[config.mk]
export PLATFORM = ihp-sg13g2
export DESIGN_NAME = sram_req_bridge
export DESIGN_NICKNAME = d
export VERILOG_FILES = /design/src/rtl/sram_bridge_pkg.sv /design/src/rtl/sram_rsp_fifo.sv /design/src/rtl/sram_req_bridge.sv
export SDC_FILE = /design/constraint.sdc
export NUM_CORES = 1
export LEC_CHECK = 0
export BUFFER_PORTS_ARGS = -buffer_cell sg13g2_buf_2
export CAP_MARGIN = 20
export CORE_MARGIN = 25
export CORE_UTILIZATION = 40
export CTS_CLUSTER_SIZE = 8
export DETAILED_ROUTE_END_ITERATION = 16
export SYNTH_ARGS = -nofsm -noshare
export SYNTH_HDL_FRONTEND = slang
export SYNTH_SLANG_ARGS = --single-unit
export TNS_END_PERCENT = 30
[constraint.sdc]
create_clock -name clk -period 1.2 [get_ports clk]
set_clock_uncertainty 0.1 [all_clocks]
set_input_delay 0.36 -clock clk [delete_from_list [all_inputs] [get_ports clk]]
set_output_delay 0.36 -clock clk [all_outputs]
set_load 0.02 [all_outputs]
[src/rtl/sram_bridge_pkg.sv]
// Shared defaults and the response record for the SRAM request bridge.
package sram_bridge_pkg;

  localparam int unsigned ADDR_W = 8;
  localparam int unsigned DATA_W = 32;
  localparam int unsigned MASK_W = DATA_W / 8;

  // One queued response: write ack (we=1, rdata=0) or read data (we=0).
  typedef struct packed {
    logic              we;
    logic [DATA_W-1:0] rdata;
  } rsp_t;

endpackage

[src/rtl/sram_rsp_fifo.sv]
// Synchronous FIFO holding responses until the master consumes them.
// Pointers wrap by explicit compare so any depth >= 2 works.
module sram_rsp_fifo #(
  parameter int unsigned Depth = 4,
  parameter int unsigned Width = 33,
  localparam int unsigned PtrW = (Depth > 1) ? $clog2(Depth) : 1,
  localparam int unsigned CntW = $clog2(Depth + 1)
) (
  input  logic             clk_i,
  input  logic             rst_ni,
  input  logic             push_i,
  input  logic             pop_i,
  input  logic [Width-1:0] din_i,
  output logic [Width-1:0] dout_o,
  output logic             empty_o,
  output logic             full_o,
  output logic [CntW-1:0]  count_o
);

  logic [Width-1:0] mem_q [Depth];
  logic [PtrW-1:0]  wr_ptr_q, wr_ptr_d;
  logic [PtrW-1:0]  rd_ptr_q, rd_ptr_d;
  logic [CntW-1:0]  count_q, count_d;

  function automatic logic [PtrW-1:0] ptr_inc(input logic [PtrW-1:0] p);
    return (p == PtrW'(Depth - 1)) ? '0 : p + 1'b1;
  endfunction

  // Next-state for pointers and occupancy; push and pop together leave count unchanged.
  always_comb begin
    wr_ptr_d = wr_ptr_q;
    rd_ptr_d = rd_ptr_q;
    count_d  = count_q;
    if (push_i) wr_ptr_d = ptr_inc(wr_ptr_q);
    if (pop_i)  rd_ptr_d = ptr_inc(rd_ptr_q);
    case ({push_i, pop_i})
      2'b10:   count_d = count_q + 1'b1;
      2'b01:   count_d = count_q - 1'b1;
      default: count_d = count_q;
    endcase
  end

  // Pointer/count state with synchronous reset.
  always_ff @(posedge clk_i) begin
    if (!rst_ni) begin
      wr_ptr_q <= '0;
      rd_ptr_q <= '0;
      count_q  <= '0;
    end else begin
      wr_ptr_q <= wr_ptr_d;
      rd_ptr_q <= rd_ptr_d;
      count_q  <= count_d;
    end
  end

  // Storage needs no reset; entries are only read once counted valid.
  always_ff @(posedge clk_i) begin
    if (rst_ni && push_i) mem_q[wr_ptr_q] <= din_i;
  end

  assign dout_o  = mem_q[rd_ptr_q];
  assign empty_o = (count_q == '0);
  assign full_o  = (count_q == CntW'(Depth));
  assign count_o = count_q;

  a_no_overflow: assert property (@(posedge clk_i) disable iff (!rst_ni)
    !(push_i && full_o && !pop_i));
  a_no_underflow: assert property (@(posedge clk_i) disable iff (!rst_ni)
    !(pop_i && empty_o));

endmodule

[src/rtl/sram_req_bridge.sv]
// Valid/ready front end for a 1RW SRAM with one-cycle read latency.
// Requests pass straight to the SRAM; read data is captured the cycle it appears
// and queued with write acks so responses return in request order.
module sram_req_bridge #(
  parameter int unsigned ADDR_W    = sram_bridge_pkg::ADDR_W,
  parameter int unsigned DATA_W    = sram_bridge_pkg::DATA_W,
  parameter int unsigned MASK_W    = sram_bridge_pkg::MASK_W,
  parameter int unsigned RSP_DEPTH = 4
) (
  input  logic              clk,
  input  logic              rst_n,
  input  logic              req_valid_i,
  output logic              req_ready_o,
  input  logic              req_we_i,
  input  logic [MASK_W-1:0] req_wmask_i,
  input  logic [ADDR_W-1:0] req_addr_i,
  input  logic [DATA_W-1:0] req_wdata_i,
  output logic              rsp_valid_o,
  input  logic              rsp_ready_i,
  output logic              rsp_we_o,
  output logic [DATA_W-1:0] rsp_rdata_o,
  output logic              sram_cs_o,
  output logic              sram_we_o,
  output logic [MASK_W-1:0] sram_wmask_o,
  output logic [ADDR_W-1:0] sram_addr_o,
  output logic [DATA_W-1:0] sram_wr_data_o,
  input  logic [DATA_W-1:0] sram_rd_data_i
);

  localparam int unsigned RspW = DATA_W + 1;
  localparam int unsigned CntW = $clog2(RSP_DEPTH + 1);

  logic            s1_valid_q, s1_valid_d;
  logic            s1_we_q, s1_we_d;
  logic            accept;
  logic            push, pop;
  logic            fifo_empty, fifo_full;
  logic [CntW-1:0] fifo_count;
  logic [RspW-1:0] fifo_din, fifo_dout;
  logic [31:0]     occupancy;

  // Credit: the request in s1 already owns a FIFO slot. Pop is deliberately not
  // counted so rsp_ready_i never reaches req_ready_o combinationally.
  assign occupancy   = 32'(fifo_count) + 32'(s1_valid_q);
  assign req_ready_o = rst_n && (occupancy < RSP_DEPTH);
  assign accept      = req_valid_i && req_ready_o;

  // SRAM sees the request in the same cycle it is accepted.
  assign sram_cs_o      = accept;
  assign sram_we_o      = accept && req_we_i;
  assign sram_wmask_o   = req_we_i ? req_wmask_i : '0;
  assign sram_addr_o    = req_addr_i;
  assign sram_wr_data_o = req_wdata_i;

  // s1 tracks the request whose SRAM result is on the bus this cycle.
  always_comb begin
    s1_valid_d = accept;
    s1_we_d    = accept ? req_we_i : s1_we_q;
  end

  // s1 state register.
  always_ff @(posedge clk) begin
    if (!rst_n) begin
      s1_valid_q <= 1'b0;
      s1_we_q    <= 1'b0;
    end else begin
      s1_valid_q <= s1_valid_d;
      s1_we_q    <= s1_we_d;
    end
  end

  // Read data is only valid now; the SRAM does not hold it.
  assign push     = s1_valid_q;
  assign fifo_din = {s1_we_q, (s1_we_q ? {DATA_W{1'b0}} : sram_rd_data_i)};

  assign rsp_valid_o = rst_n && !fifo_empty;
  assign pop         = rsp_valid_o && rsp_ready_i;
  assign rsp_we_o    = fifo_dout[DATA_W];
  assign rsp_rdata_o = fifo_dout[DATA_W-1:0];

  sram_rsp_fifo #(
    .Depth (RSP_DEPTH),
    .Width (RspW)
  ) u_rsp_fifo (
    .clk_i   (clk),
    .rst_ni  (rst_n),
    .push_i  (push),
    .pop_i   (pop),
    .din_i   (fifo_din),
    .dout_o  (fifo_dout),
    .empty_o (fifo_empty),
    .full_o  (fifo_full),
    .count_o (fifo_count)
  );

  a_credit: assert property (@(posedge clk) disable iff (!rst_n) occupancy <= RSP_DEPTH);
  a_push_space: assert property (@(posedge clk) disable iff (!rst_n)
    !(push && fifo_full && !pop));

endmodule
[ihp-sg13g2_excerpts/config.mk]
# Some lines of ihp-sg13g2/config.mk
# A value set with ?= is a default, which the design's own settings replace.
export DONT_USE_CELLS += \
sg13g2_lgcp_1 \
sg13g2_sighold \
sg13g2_slgcp_1 \
sg13g2_dfrbp_2
export MIN_ROUTING_LAYER    ?= Metal2
export MAX_ROUTING_LAYER    ?= Metal5
[ihp-sg13g2_excerpts/tech.lef]
# Some lines of ihp-sg13g2/lef/sg13g2_tech.lef
LAYER Metal1
  TYPE ROUTING ;
  DIRECTION HORIZONTAL ;
  PITCH 0.42 ;
  WIDTH 0.16 ;
END Metal1
LAYER Metal2
  TYPE ROUTING ;
  DIRECTION VERTICAL ;
  PITCH 0.48 ;
  WIDTH 0.20 ;
END Metal2
LAYER Metal3
  TYPE ROUTING ;
  DIRECTION HORIZONTAL ;
  PITCH 0.42 ;
  WIDTH 0.20 ;
END Metal3
LAYER Metal4
  TYPE ROUTING ;
  DIRECTION VERTICAL ;
  PITCH 0.48 ;
  WIDTH 0.20 ;
END Metal4
LAYER Metal5
  TYPE ROUTING ;
  DIRECTION HORIZONTAL ;
  PITCH 0.42 ;
  WIDTH 0.20 ;
END Metal5
# Some lines of ihp-sg13g2/lef/sg13g2_stdcell.lef
SITE CoreSite
  CLASS CORE ;
  SIZE 0.48 BY 3.78 ;
END CoreSite
[ihp-sg13g2_excerpts/setRC.tcl]
# Some lines of ihp-sg13g2/setRC.tcl
# kohm/um and pF/um, for estimates until the routed wires are extracted.
set_layer_rc -layer Metal2 -resistance 2.53519E-03 -capacitance 1.69121E-04
set_layer_rc -layer Metal3 -resistance 1.54329E-03 -capacitance 1.82832E-04
set_layer_rc -layer Metal4 -resistance 6.31424E-04 -capacitance 1.66454E-04
set_layer_rc -layer Metal5 -resistance 6.84051E-04 -capacitance 8.57431E-05
set_wire_rc -signal -resistance 2.07259E-03 -capacitance 1.73072E-04
set_wire_rc -clock -resistance 2.48603E-03 -capacitance 1.44812E-04
[ihp-sg13g2_excerpts/cells.lib]
/* An excerpt, not the whole library; the values are those that the flow read. Cells: for some kinds
   of gate, the type with the most total area after synthesis (run 1). Some cells of the worst setup
   path after layout (run 1) are included. Delay tables are given for some arcs of that path. Of an
   arc's conditions, only those that set its delay on the path are kept. The other tables are
   samples, cut to their first index points. Everything else is left out. */
/* ihp-sg13g2/lib/sg13g2_stdcell_typ_1p20V_25C.lib */
library (sg13g2_stdcell_typ_1p20V_25C) {
  delay_model : table_lookup;
  capacitive_load_unit (1,pf);
  leakage_power_unit : "1pW";
  time_unit : "1ns";
  voltage_unit : "1V";
  nom_temperature : 25;
  nom_voltage : 1.2;
  operating_conditions (sg13g2_stdcell_typ_1p20V_25C) {
    process : 1;
    temperature : 25;
    voltage : 1.2;
  }
  power_lut_template (POWER_7x7ds1) {
    variable_1 : input_transition_time;
    variable_2 : total_output_net_capacitance;
  }
  lu_table_template (TIMING_DELAY_7x7ds1) {
    variable_1 : input_net_transition;
    variable_2 : total_output_net_capacitance;
  }
  power_lut_template (passive_POWER_7x1ds1) {
    variable_1 : input_transition_time;
  }
  cell (sg13g2_buf_16) {
    area : 45.36;
    cell_leakage_power : 1385.39;
    pin (X) {
      direction : "output";
      function : "A";
    }
    pin (A) {
      direction : "input";
      capacitance : 0.0170499;
      rise_capacitance : 0.0173358;
      fall_capacitance : 0.016764;
    }
  }
  cell (sg13g2_dfrbpq_1) {
    area : 48.9888;
    cell_leakage_power : 510.516;
    pin (Q) {
      direction : "output";
      function : "IQ";
    }
    pin (CLK) {
      direction : "input";
      capacitance : 0.00276968;
      rise_capacitance : 0.00296935;
      fall_capacitance : 0.00253673;
      internal_power () {
        rise_power (passive_POWER_7x1ds1) {
          index_1 ("0.0186, 0.0966, 0.174");
          values ( \
            "0.0110468, 0.0106605, 0.0106869" \
          );
        }
      }
    }
    pin (D) {
      direction : "input";
      capacitance : 0.00141962;
      rise_capacitance : 0.00140953;
      fall_capacitance : 0.00142972;
    }
    pin (RESET_B) {
      direction : "input";
      capacitance : 0.00508666;
      rise_capacitance : 0.00509659;
      fall_capacitance : 0.00507838;
    }
    ff (IQ,IQN) {
      clear : "RESET_B'";
      clocked_on : "CLK";
      next_state : "D";
    }
  }
  cell (sg13g2_dfrbpq_2) {
    area : 50.8032;
    pin (Q) {
      direction : "output";
      function : "IQ";
      timing () {
        related_pin : "CLK";
        timing_sense : non_unate;
        timing_type : rising_edge;
        cell_rise (TIMING_DELAY_7x7ds1) {
          index_1 ("0.0186, 0.0966, 0.174, 0.3294, 0.6408, 1.263, 2.5074");
          index_2 ("0.001, 0.0468, 0.078, 0.1296, 0.216, 0.36, 0.6");
          values ( \
            "0.167479, 0.239245, 0.282804, 0.354412, 0.474129, 0.673521, 1.006", \
            "0.205028, 0.276785, 0.320311, 0.392013, 0.511729, 0.711206, 1.04357", \
            "0.230715, 0.302456, 0.345941, 0.417511, 0.537241, 0.736556, 1.0695", \
            "0.269105, 0.340814, 0.384362, 0.455974, 0.575667, 0.774967, 1.10725", \
            "0.3243, 0.396061, 0.439583, 0.511148, 0.630938, 0.830225, 1.16242", \
            "0.400433, 0.47233, 0.515871, 0.587529, 0.707205, 0.906748, 1.23883", \
            "0.502744, 0.575123, 0.618683, 0.690349, 0.810033, 1.00941, 1.34157" \
          );
        }
      }
    }
    pin (CLK) {
      direction : "input";
      capacitance : 0.00277906;
      rise_capacitance : 0.00297907;
      fall_capacitance : 0.00254571;
    }
    pin (D) {
      direction : "input";
      capacitance : 0.00142328;
      rise_capacitance : 0.00141333;
      fall_capacitance : 0.00143324;
    }
    pin (RESET_B) {
      direction : "input";
      capacitance : 0.00513072;
      rise_capacitance : 0.00514108;
      fall_capacitance : 0.00512209;
    }
    ff (IQ,IQN) {
      clear : "RESET_B'";
      clocked_on : "CLK";
      next_state : "D";
    }
  }
  cell (sg13g2_mux2_1) {
    area : 18.144;
    cell_leakage_power : 246.339;
    pin (X) {
      direction : "output";
      function : "(!S*A0)+(S*A1)";
      internal_power () {
        related_pin : "S";
        rise_power (POWER_7x7ds1) {
          index_1 ("0.0186, 0.0966");
          index_2 ("0.001, 0.0234, 0.039");
          values ( \
            "0.00907677, 0.00945737, 0.00948487", \
            "0.00898543, 0.00934673, 0.00940513" \
          );
        }
      }
    }
    pin (A0) {
      direction : "input";
      capacitance : 0.00278055;
      rise_capacitance : 0.00282301;
      fall_capacitance : 0.00273808;
    }
    pin (A1) {
      direction : "input";
      capacitance : 0.00288461;
      rise_capacitance : 0.0029269;
      fall_capacitance : 0.00284232;
    }
    pin (S) {
      direction : "input";
      capacitance : 0.00505031;
      rise_capacitance : 0.00509659;
      fall_capacitance : 0.00500403;
    }
  }
  cell (sg13g2_mux4_1) {
    area : 38.1024;
    pin (X) {
      direction : "output";
      function : "(A0*(!S0*!S1))+(A1*(S0*!S1))+(A2*(!S0*S1))+(A3*(S0*S1))";
      timing () {
        related_pin : "S0";
        timing_sense : negative_unate;
        timing_type : combinational;
        when : "(A2 * !A3 * S1)";
        cell_fall (TIMING_DELAY_7x7ds1) {
          index_1 ("0.0186, 0.0966, 0.174, 0.3294, 0.6408, 1.263, 2.5074");
          index_2 ("0.001, 0.0234, 0.039, 0.0648, 0.108, 0.18, 0.3");
          values ( \
            "0.194835, 0.275779, 0.316005, 0.376246, 0.473544, 0.633285, 0.898353", \
            "0.234428, 0.315231, 0.355565, 0.416041, 0.513167, 0.672991, 0.938279", \
            "0.259685, 0.3404, 0.380296, 0.440952, 0.538142, 0.697789, 0.963171", \
            "0.296848, 0.377372, 0.417106, 0.477745, 0.574825, 0.734406, 0.999884", \
            "0.352369, 0.433161, 0.472763, 0.533236, 0.630368, 0.789764, 1.05485", \
            "0.432988, 0.514317, 0.554269, 0.61458, 0.711835, 0.871289, 1.13639", \
            "0.545097, 0.628162, 0.66899, 0.729649, 0.827378, 0.987331, 1.25271" \
          );
        }
      }
    }
    pin (A0) {
      direction : "input";
      capacitance : 0.0027824;
      rise_capacitance : 0.00282588;
      fall_capacitance : 0.00273892;
    }
    pin (A1) {
      direction : "input";
      capacitance : 0.00275974;
      rise_capacitance : 0.00280055;
      fall_capacitance : 0.00271894;
    }
    pin (A2) {
      direction : "input";
      capacitance : 0.00278105;
      rise_capacitance : 0.0028228;
      fall_capacitance : 0.0027393;
    }
    pin (A3) {
      direction : "input";
      capacitance : 0.00284281;
      rise_capacitance : 0.00288339;
      fall_capacitance : 0.00280222;
    }
    pin (S0) {
      direction : "input";
      capacitance : 0.00824878;
      rise_capacitance : 0.00983066;
      fall_capacitance : 0.0066669;
    }
    pin (S1) {
      direction : "input";
      capacitance : 0.00501805;
      rise_capacitance : 0.0050733;
      fall_capacitance : 0.0049628;
    }
  }
}
==> Cells and area after synthesis (run 1), for the excerpt's cell types <==
{ "synth_cell_usage": {"columns": ["lib_cell", "count", "total_area_um2"], "rows": [
  ["dfrbpq_1", 143, 7005.4],
  ["mux2_1", 131, 2376.9],
  ["mux4_1", 33, 1257.4],
  ["buf_16", 9, 408.2],
  ["other types (28)", 149, 1489.6],
  ["total", 465, 12537.5]
]} }

==> Cell delays on the worst setup path of the routed design (run 1) <==
With extracted wires. A load is pins plus wire; the timer also models wire resistance, so a delay can differ from the table's value at that load.
{ "layout_path_start": {"kind": "register to output", "launch_clock_arrival_ns": 0.3649} }
{ "layout_arcs": {"columns": ["lib_cell", "arc", "edge_in_out", "wire_delay_in_ns", "in_slew_ns", "load_pF", "cell_delay_ns"], "rows": [
  ["dfrbpq_2", "CLK->Q", "rise->rise", 0.0000, 0.0244, 0.0320, 0.2183],
  ["buf_16", "A->X", "rise->rise", 0.0007, 0.0757, 0.1028, 0.1030],
  ["buf_8", "A->X", "rise->rise", 0.0013, 0.0401, 0.0138, 0.0713],
  ["mux4_1", "S0->X", "rise->fall", 0.0002, 0.0213, 0.0236, 0.2773],
  ["buf_8", "A->X", "fall->fall", 0.0007, 0.0988, 0.0244, 0.1092]
]} }
{ "layout_capture": {"t_arrival_ns": 1.1473, "required_time_ns": 0.7400, "slack_ns": -0.4073} }

==> impl_metrics.env, run 1 <==
export IMPL_gp_congestion=0.552
export IMPL_layout_common_cells="tiehi, dfrbpq_1, mux2_1"
export IMPL_row_count=46
export IMPL_yosysSeqAreaShare=0.559
export IMPL_cts_root_buf="buf_8"
export IMPL_die_w_um=227
export IMPL_grt_pass1_vias=4822
export IMPL_core_area_um2=30600
export IMPL_drive_gt1_frac=0.260
export IMPL_clk_path_buf_depth=3
export IMPL_clk_insertion_delay_late_ns=0.37
export IMPL_drc=0
export IMPL_drt_initial_drc_count=149
export IMPL_tap_cell_count=0
export IMPL_layout_commonest_cell="tiehi"
export IMPL_worst_setup_path_end_kind="output pin"
export IMPL_start_util=0.409
export IMPL_viasPerCell=5.46
export IMPL_nets=818
export IMPL_maxCapViolations=0
export IMPL_worstMarginPinSlew_ns=0.208
export IMPL_status="complete, but fails checks"
export IMPL_ys_types=32
export IMPL_grt_pass1_wl_um=33800
export IMPL_yosys_area_top_type_share=0.559
export IMPL_finalHoldViolations=0
export IMPL_ys_warn_count=1
export IMPL_yosysTopAreaCell="dfrbpq_1"
export IMPL_setup_viol=37
export IMPL_crit_type="reg2out"
export IMPL_worst_slack_ns=-0.407
export IMPL_period_share=1.34
export IMPL_die_y_um=227
export IMPL_rsz0062_at_grt="true"
export IMPL_r2r_slack_ns=0.08
export IMPL_netlist_instances=465
export IMPL_nFillCells=1597
export IMPL_utilization=0.532
export IMPL_power_density_nw_per_um2=937
export IMPL_max_freq_mhz=622
export IMPL_antenna_found_initial=0
export IMPL_grt_overflow=0
export IMPL_p_total_mw=15.3
export IMPL_clkTransAtPathRegs_ns=0.03
export IMPL_cts_tree="built"
export IMPL_p_leak_nw=1040
export IMPL_critPathMaxFanout=6
export IMPL_drtAntennaViolNets=0
export IMPL_critPathArrivalTime_ns=1.15
export IMPL_period_needed_ns=1.61
export IMPL_ir_worst_vdd_mv=8.92
export IMPL_clock_sinks=143
export IMPL_drv_fanout=1
export IMPL_dr_pass1_iters=4
export IMPL_crit_required_ns=0.74
export IMPL_violations="fanout limit, setup timing"
export IMPL_cts_max_level=5
export IMPL_synth_seq_cells=143
export IMPL_wire_per_inst_um=29.2
export IMPL_synth_top_cells_by_area="dfrbpq_1, mux2_1, mux4_1, buf_16, buf_1"
export IMPL_drt_wl_total_um=21900
export IMPL_setup_tns_final_ns=-12.93
export IMPL_vias=4093
export IMPL_cts_made_buffers=49
export IMPL_drv_slew=0
export IMPL_track_usage=0.0584
export IMPL_post_dp_hpwl_um=16100
export IMPL_postSynthAreaPerCell_um2=27.0
export IMPL_io_pins=162
export IMPL_syn_area_um2=12500
export IMPL_max_slew_margin_rel=0.917
export IMPL_grt_start_max_net_pins=17
export IMPL_n_antenna_cell=0
export IMPL_hold_path_class="in2reg"
export IMPL_portBuffers=81
export IMPL_setup_worst_path_start_class="flop"
export IMPL_area_delta_synth_final_pct=29.9
export IMPL_dieArea_um2=51500
[power breakdown]
part           internal [mW]  switching [mW]
Sequential              7.52           0.272
Combinational           1.04           0.705
Clock                   3.99            1.73
Total                   12.6            2.71
[cell usage after synthesis]
cell type    n
dfrbpq_1   143
and2_1       7
nand3b_1     1
buf_16       9
buf_4        4
inv_2        1
nor3_2       3
nand3_1      2
and2_2       1
nor2b_1     33
o21ai_1      5
nor4_1       1
buf_2        5
buf_8        9
tiehi        1
mux2_2       3
xor2_1       2
mux4_1      33
mux2_1     131
a221oi_1     1
nand2_2      1
nor2_1       7
xnor2_1      2
buf_1       43
inv_1        4
or3_1        1
nor3_1       2
and3_1       1
nand2b_1     2
or2_1        1
a21oi_1      4
nand2_1      2
[flip-flops by register name (all words and copies together), names as in the netlist, named ones only]
name / flops
push: 1
u_rsp_fifo.mem_q: 132
s1_we_q: 1
u_rsp_fifo.rd_ptr_q: 2
u_rsp_fifo.count_o: 3
u_rsp_fifo.wr_ptr_q: 2
[stage by stage]
stage,setup slack (ns),hold slack [ns],cells,area [um2]
after floorplan,-0.129,0.198,607,13600
after global placement,-0.207,0.208,683,14400
after detailed placement,-0.243,0.210,683,14400
after CTS,-0.436,0.0331,750,16100
after global routing,-0.457,0.00689,750,16300
final,-0.407,0.0494,750,16300
[logic make-up (layout without fill, tap and decap cells)]
family / Yosys count / count (layout) / synth area share
AND/OR/NAND/NOR: 65 / 65 / 0.0488
XOR/XNOR: 4 / 4 / 0.00463
other: 1 / 143 / 0.000579
flip-flops: 143 / 143 / 0.559
buffers and inverters: 75 / 218 / 0.0849
AO/OA/AOI/OAI: 10 / 10 / 0.00767
multiplexers: 167 / 167 / 0.295
[layout make-up]
| cell class | instances | area, um2 | share of cell area |
|---|---|---|---|
| tie cells | 143 | 1040 | 0.0637 |
| flip-flops and latches | 143 | 7010 | 0.430 |
| repair buffers | 149 | 2130 | 0.131 |
| clock inverters | 15 | 81.6 | 0.00501 |
| inverters | 5 | 56.2 | 0.00345 |
| clock buffers | 49 | 1500 | 0.0923 |
| multi-input cells | 246 | 4470 | 0.274 |
[what timing repair did]
item	CTS	global route
pin swaps	1	2
resized for setup	13	19
setup buffers	3	0
setup endpoints to repair	37	58
hold buffers	0	0
[metal layers]
layer	up-vias	track usage	wire (um)
Metal1	2185	-	-
Metal2	1852	0.141	11800
Metal3	56	0.0961	9810
Metal4	0	0.000852	236
Metal5	-	0	0
[critical path: stages (launching register included)]
cell	delay, ns
dfrbpq_2	0.22
buf_16	0.10
buf_8	0.07
mux4_1	0.28
buf_8	0.11
[path summary, 6_finish.rpt]
| check | cells past startpoint | start | endpoint |
|---|---|---|---|
| max | 4 | flop | rsp_rdata_o[22] |
| min | 2 | req_valid_i | push |
| max reg2reg | 6 | push | u_rsp_fifo.mem_q[0][31] |
| min reg2reg | 1 | u_rsp_fifo.mem_q[3][23] | u_rsp_fifo.mem_q[3][23] |
(Power assumes the default switching activity.)
==> run 2: changes to the inputs <==
- CELL_PAD_IN_SITES_DETAIL_PLACEMENT: unset -> 2
- CELL_PAD_IN_SITES_GLOBAL_PLACEMENT: unset -> 2
- PLACE_DENSITY_LB_ADDON: unset -> 0.1
==> run 2 against run 1 <==
- the run still ends with fanout limit, setup timing unresolved
- combinational power barely moved
- maximum frequency rose by 1.4%
- count of clock-buffer cells in the layout did not move
- worst hold slack improved by 0.0011 ns
- register-to-register slack got worse by 0.04 ns
- global-route usage rose by 0.68 points
- final cell count fell by 0.13%
- critical path type unchanged
- largest cell class unchanged
==> impl_metrics.env, run 2 (synthesized netlist as in run 1, its figures left out) <==
export IMPL_crit_path_end="rsp_rdata_o[22]"
export IMPL_core_area_um2=30600
export IMPL_layout_commonest_cell="tiehi"
export IMPL_finalHoldViolations=0
export IMPL_cp_slowest_cell="mux4_1"
export IMPL_antenna_found_initial=0
export IMPL_status="complete, but fails checks"
export IMPL_setup_worst_path_start_class="flop"
export IMPL_nets=817
export IMPL_rsz0062_at_grt="true"
export IMPL_dieArea_um2=51500
export IMPL_postCtsHoldBufs=0
export IMPL_grt_overflow=0
export IMPL_drt_wl_total_um=24900
export IMPL_drv_slew=0
export IMPL_metal4_length_um=94
export IMPL_maxCapViolations=0
export IMPL_die_w_um=227
export IMPL_clk_insertion_delay_late_ns=0.37
export IMPL_power_density_nw_per_um2=941
export IMPL_final_area_um2=16200
export IMPL_highest_layer="Metal4"
export IMPL_post_dp_hpwl_um=18800
export IMPL_crit_type="reg2out"
export IMPL_setup_tns_final_ns=-12.56
export IMPL_worst_slack_ns=-0.384
export IMPL_drt_initial_drc_count=130
export IMPL_start_util=0.409
export IMPL_gp_congestion=0.531
export IMPL_worst_setup_path_end_kind="output pin"
export IMPL_violations="fanout limit, setup timing"
export IMPL_max_slew_margin_rel=0.913
export IMPL_layout_common_cells="tiehi, dfrbpq_1, mux2_1"
export IMPL_r2r_end="u_rsp_fifo.mem_q[3][0]"
export IMPL_n_antenna_cell=0
export IMPL_period_needed_ns=1.58
export IMPL_row_count=46
export IMPL_metal2_length_um=14200
export IMPL_vias=4096
export IMPL_rr_worst_depth=6
export IMPL_utilization=0.530
export IMPL_area_delta_synth_final_pct=29.6
export IMPL_worstHoldPathCells=2
export IMPL_max_stage_delay_ns=0.27
export IMPL_grt_pass1_vias=4935
export IMPL_critPathArrivalTime_ns=1.12
export IMPL_drtAntennaViolNets=0
export IMPL_io_pins=162
export IMPL_placed_area_um2=14400
export IMPL_cts_max_level=5
export IMPL_grt_start_max_net_pins=17
export IMPL_p_leak_nw=1020
export IMPL_critPathMaxFanout=4
export IMPL_p_total_mw=15.3
export IMPL_path_cells="buf_8 -> buf_16 -> mux4_1 -> buf_8"
export IMPL_worstMarginPinSlew_ns=0.217
export IMPL_crit_required_ns=0.74
export IMPL_r2r_slack_ns=0.04
export IMPL_path_common_cell="buf_8"
export IMPL_clkTransAtPathRegs_ns=0.03
export IMPL_cts_tree="built"
export IMPL_ir_worst_vdd_mv=10.5
export IMPL_cts_root_buf="buf_8"
export IMPL_setup_viol=37
export IMPL_die_y_um=227
export IMPL_drv_fanout=1
export IMPL_period_share=1.32
export IMPL_drc=0
export IMPL_track_usage=0.0652
export IMPL_dr_pass1_iters=5
export IMPL_r2r_start="push"
export IMPL_largest_reg_flops=132
export IMPL_viasPerCell=5.47
export IMPL_grt_pass1_wl_um=37400
export IMPL_max_freq_mhz=631
export IMPL_tap_cell_count=0
export IMPL_clock_sinks=143
export IMPL_drive_gt1_frac=0.263
export IMPL_clk_path_buf_depth=3
export IMPL_wl_metal3_um=10600
export IMPL_top_register="u_rsp_fifo.mem_q"
export IMPL_wire_per_inst_um=33.3
export IMPL_cts_made_buffers=49
export IMPL_hold_path_class="in2reg"
export IMPL_portBuffers=81
## run 2: worst min path at each step
| stage | start | to | slack, ns |
|---|---|---|---|
| floorplan | u_rsp_fifo.mem_q[1][10] | u_rsp_fifo.mem_q[1][10] | 0.20 |
| CTS | req_valid_i | push | 0.03 |
| detailed placement | u_rsp_fifo.mem_q[0][3] | u_rsp_fifo.mem_q[0][3] | 0.21 |
| finish | req_valid_i | push | 0.05 |
| global route | req_valid_i | push | 0.03 |
| global placement | u_rsp_fifo.mem_q[1][12] | u_rsp_fifo.mem_q[1][12] | 0.21 |
## run 2: metal layers
layer	global-route usage	vias to the layer above
Metal1	-	2191
Metal2	0.165	1885
Metal3	0.102	20
Metal4	0.00111	0
Metal5	0	-
## run 2: power breakdown
part / total (mW) / internal (mW) / switching, mW
Combinational: 1.74 / 1.03 / 0.710
Sequential: 7.80 / 7.52 / 0.280
Clock: 5.74 / 3.99 / 1.75
## run 2: worst max-delay path: cells and delay by family, from the launching register on
kind | cells | cell delay [ns]
buffers and inverters | 3 | 0.28
muxes | 1 | 0.27
DFF | 1 | 0.21
## run 2: metrics by stage
step | cells | hold slack, ns | worst slack (ns)
after detailed placement | 682 | 0.209 | -0.215
after floorplan | 607 | 0.198 | -0.129
after global routing | 749 | 0.0261 | -0.457
after CTS | 746 | 0.0315 | -0.415
final | 749 | 0.0505 | -0.384
after global placement | 682 | 0.208 | -0.195
## run 2: timing repair
action / 4_1_cts / 5_1_grt
setup endpoints to repair: 37 / 84
pin swaps: 0 / 3
setup buffers: 0 / 3
cloned: 0 / 0
gates resized for setup: 7 / 18
## run 2: final cells by class
type	count	area, um2
Clock buffer	49	1500
Clock inverter	15	81.6
Fill cell	1698	14400
Inverter	5	56.2
Multi-Input combinational cell	246	4470
Sequential cell	143	7010
Tie cell	143	1040
Timing Repair Buffer	148	2080
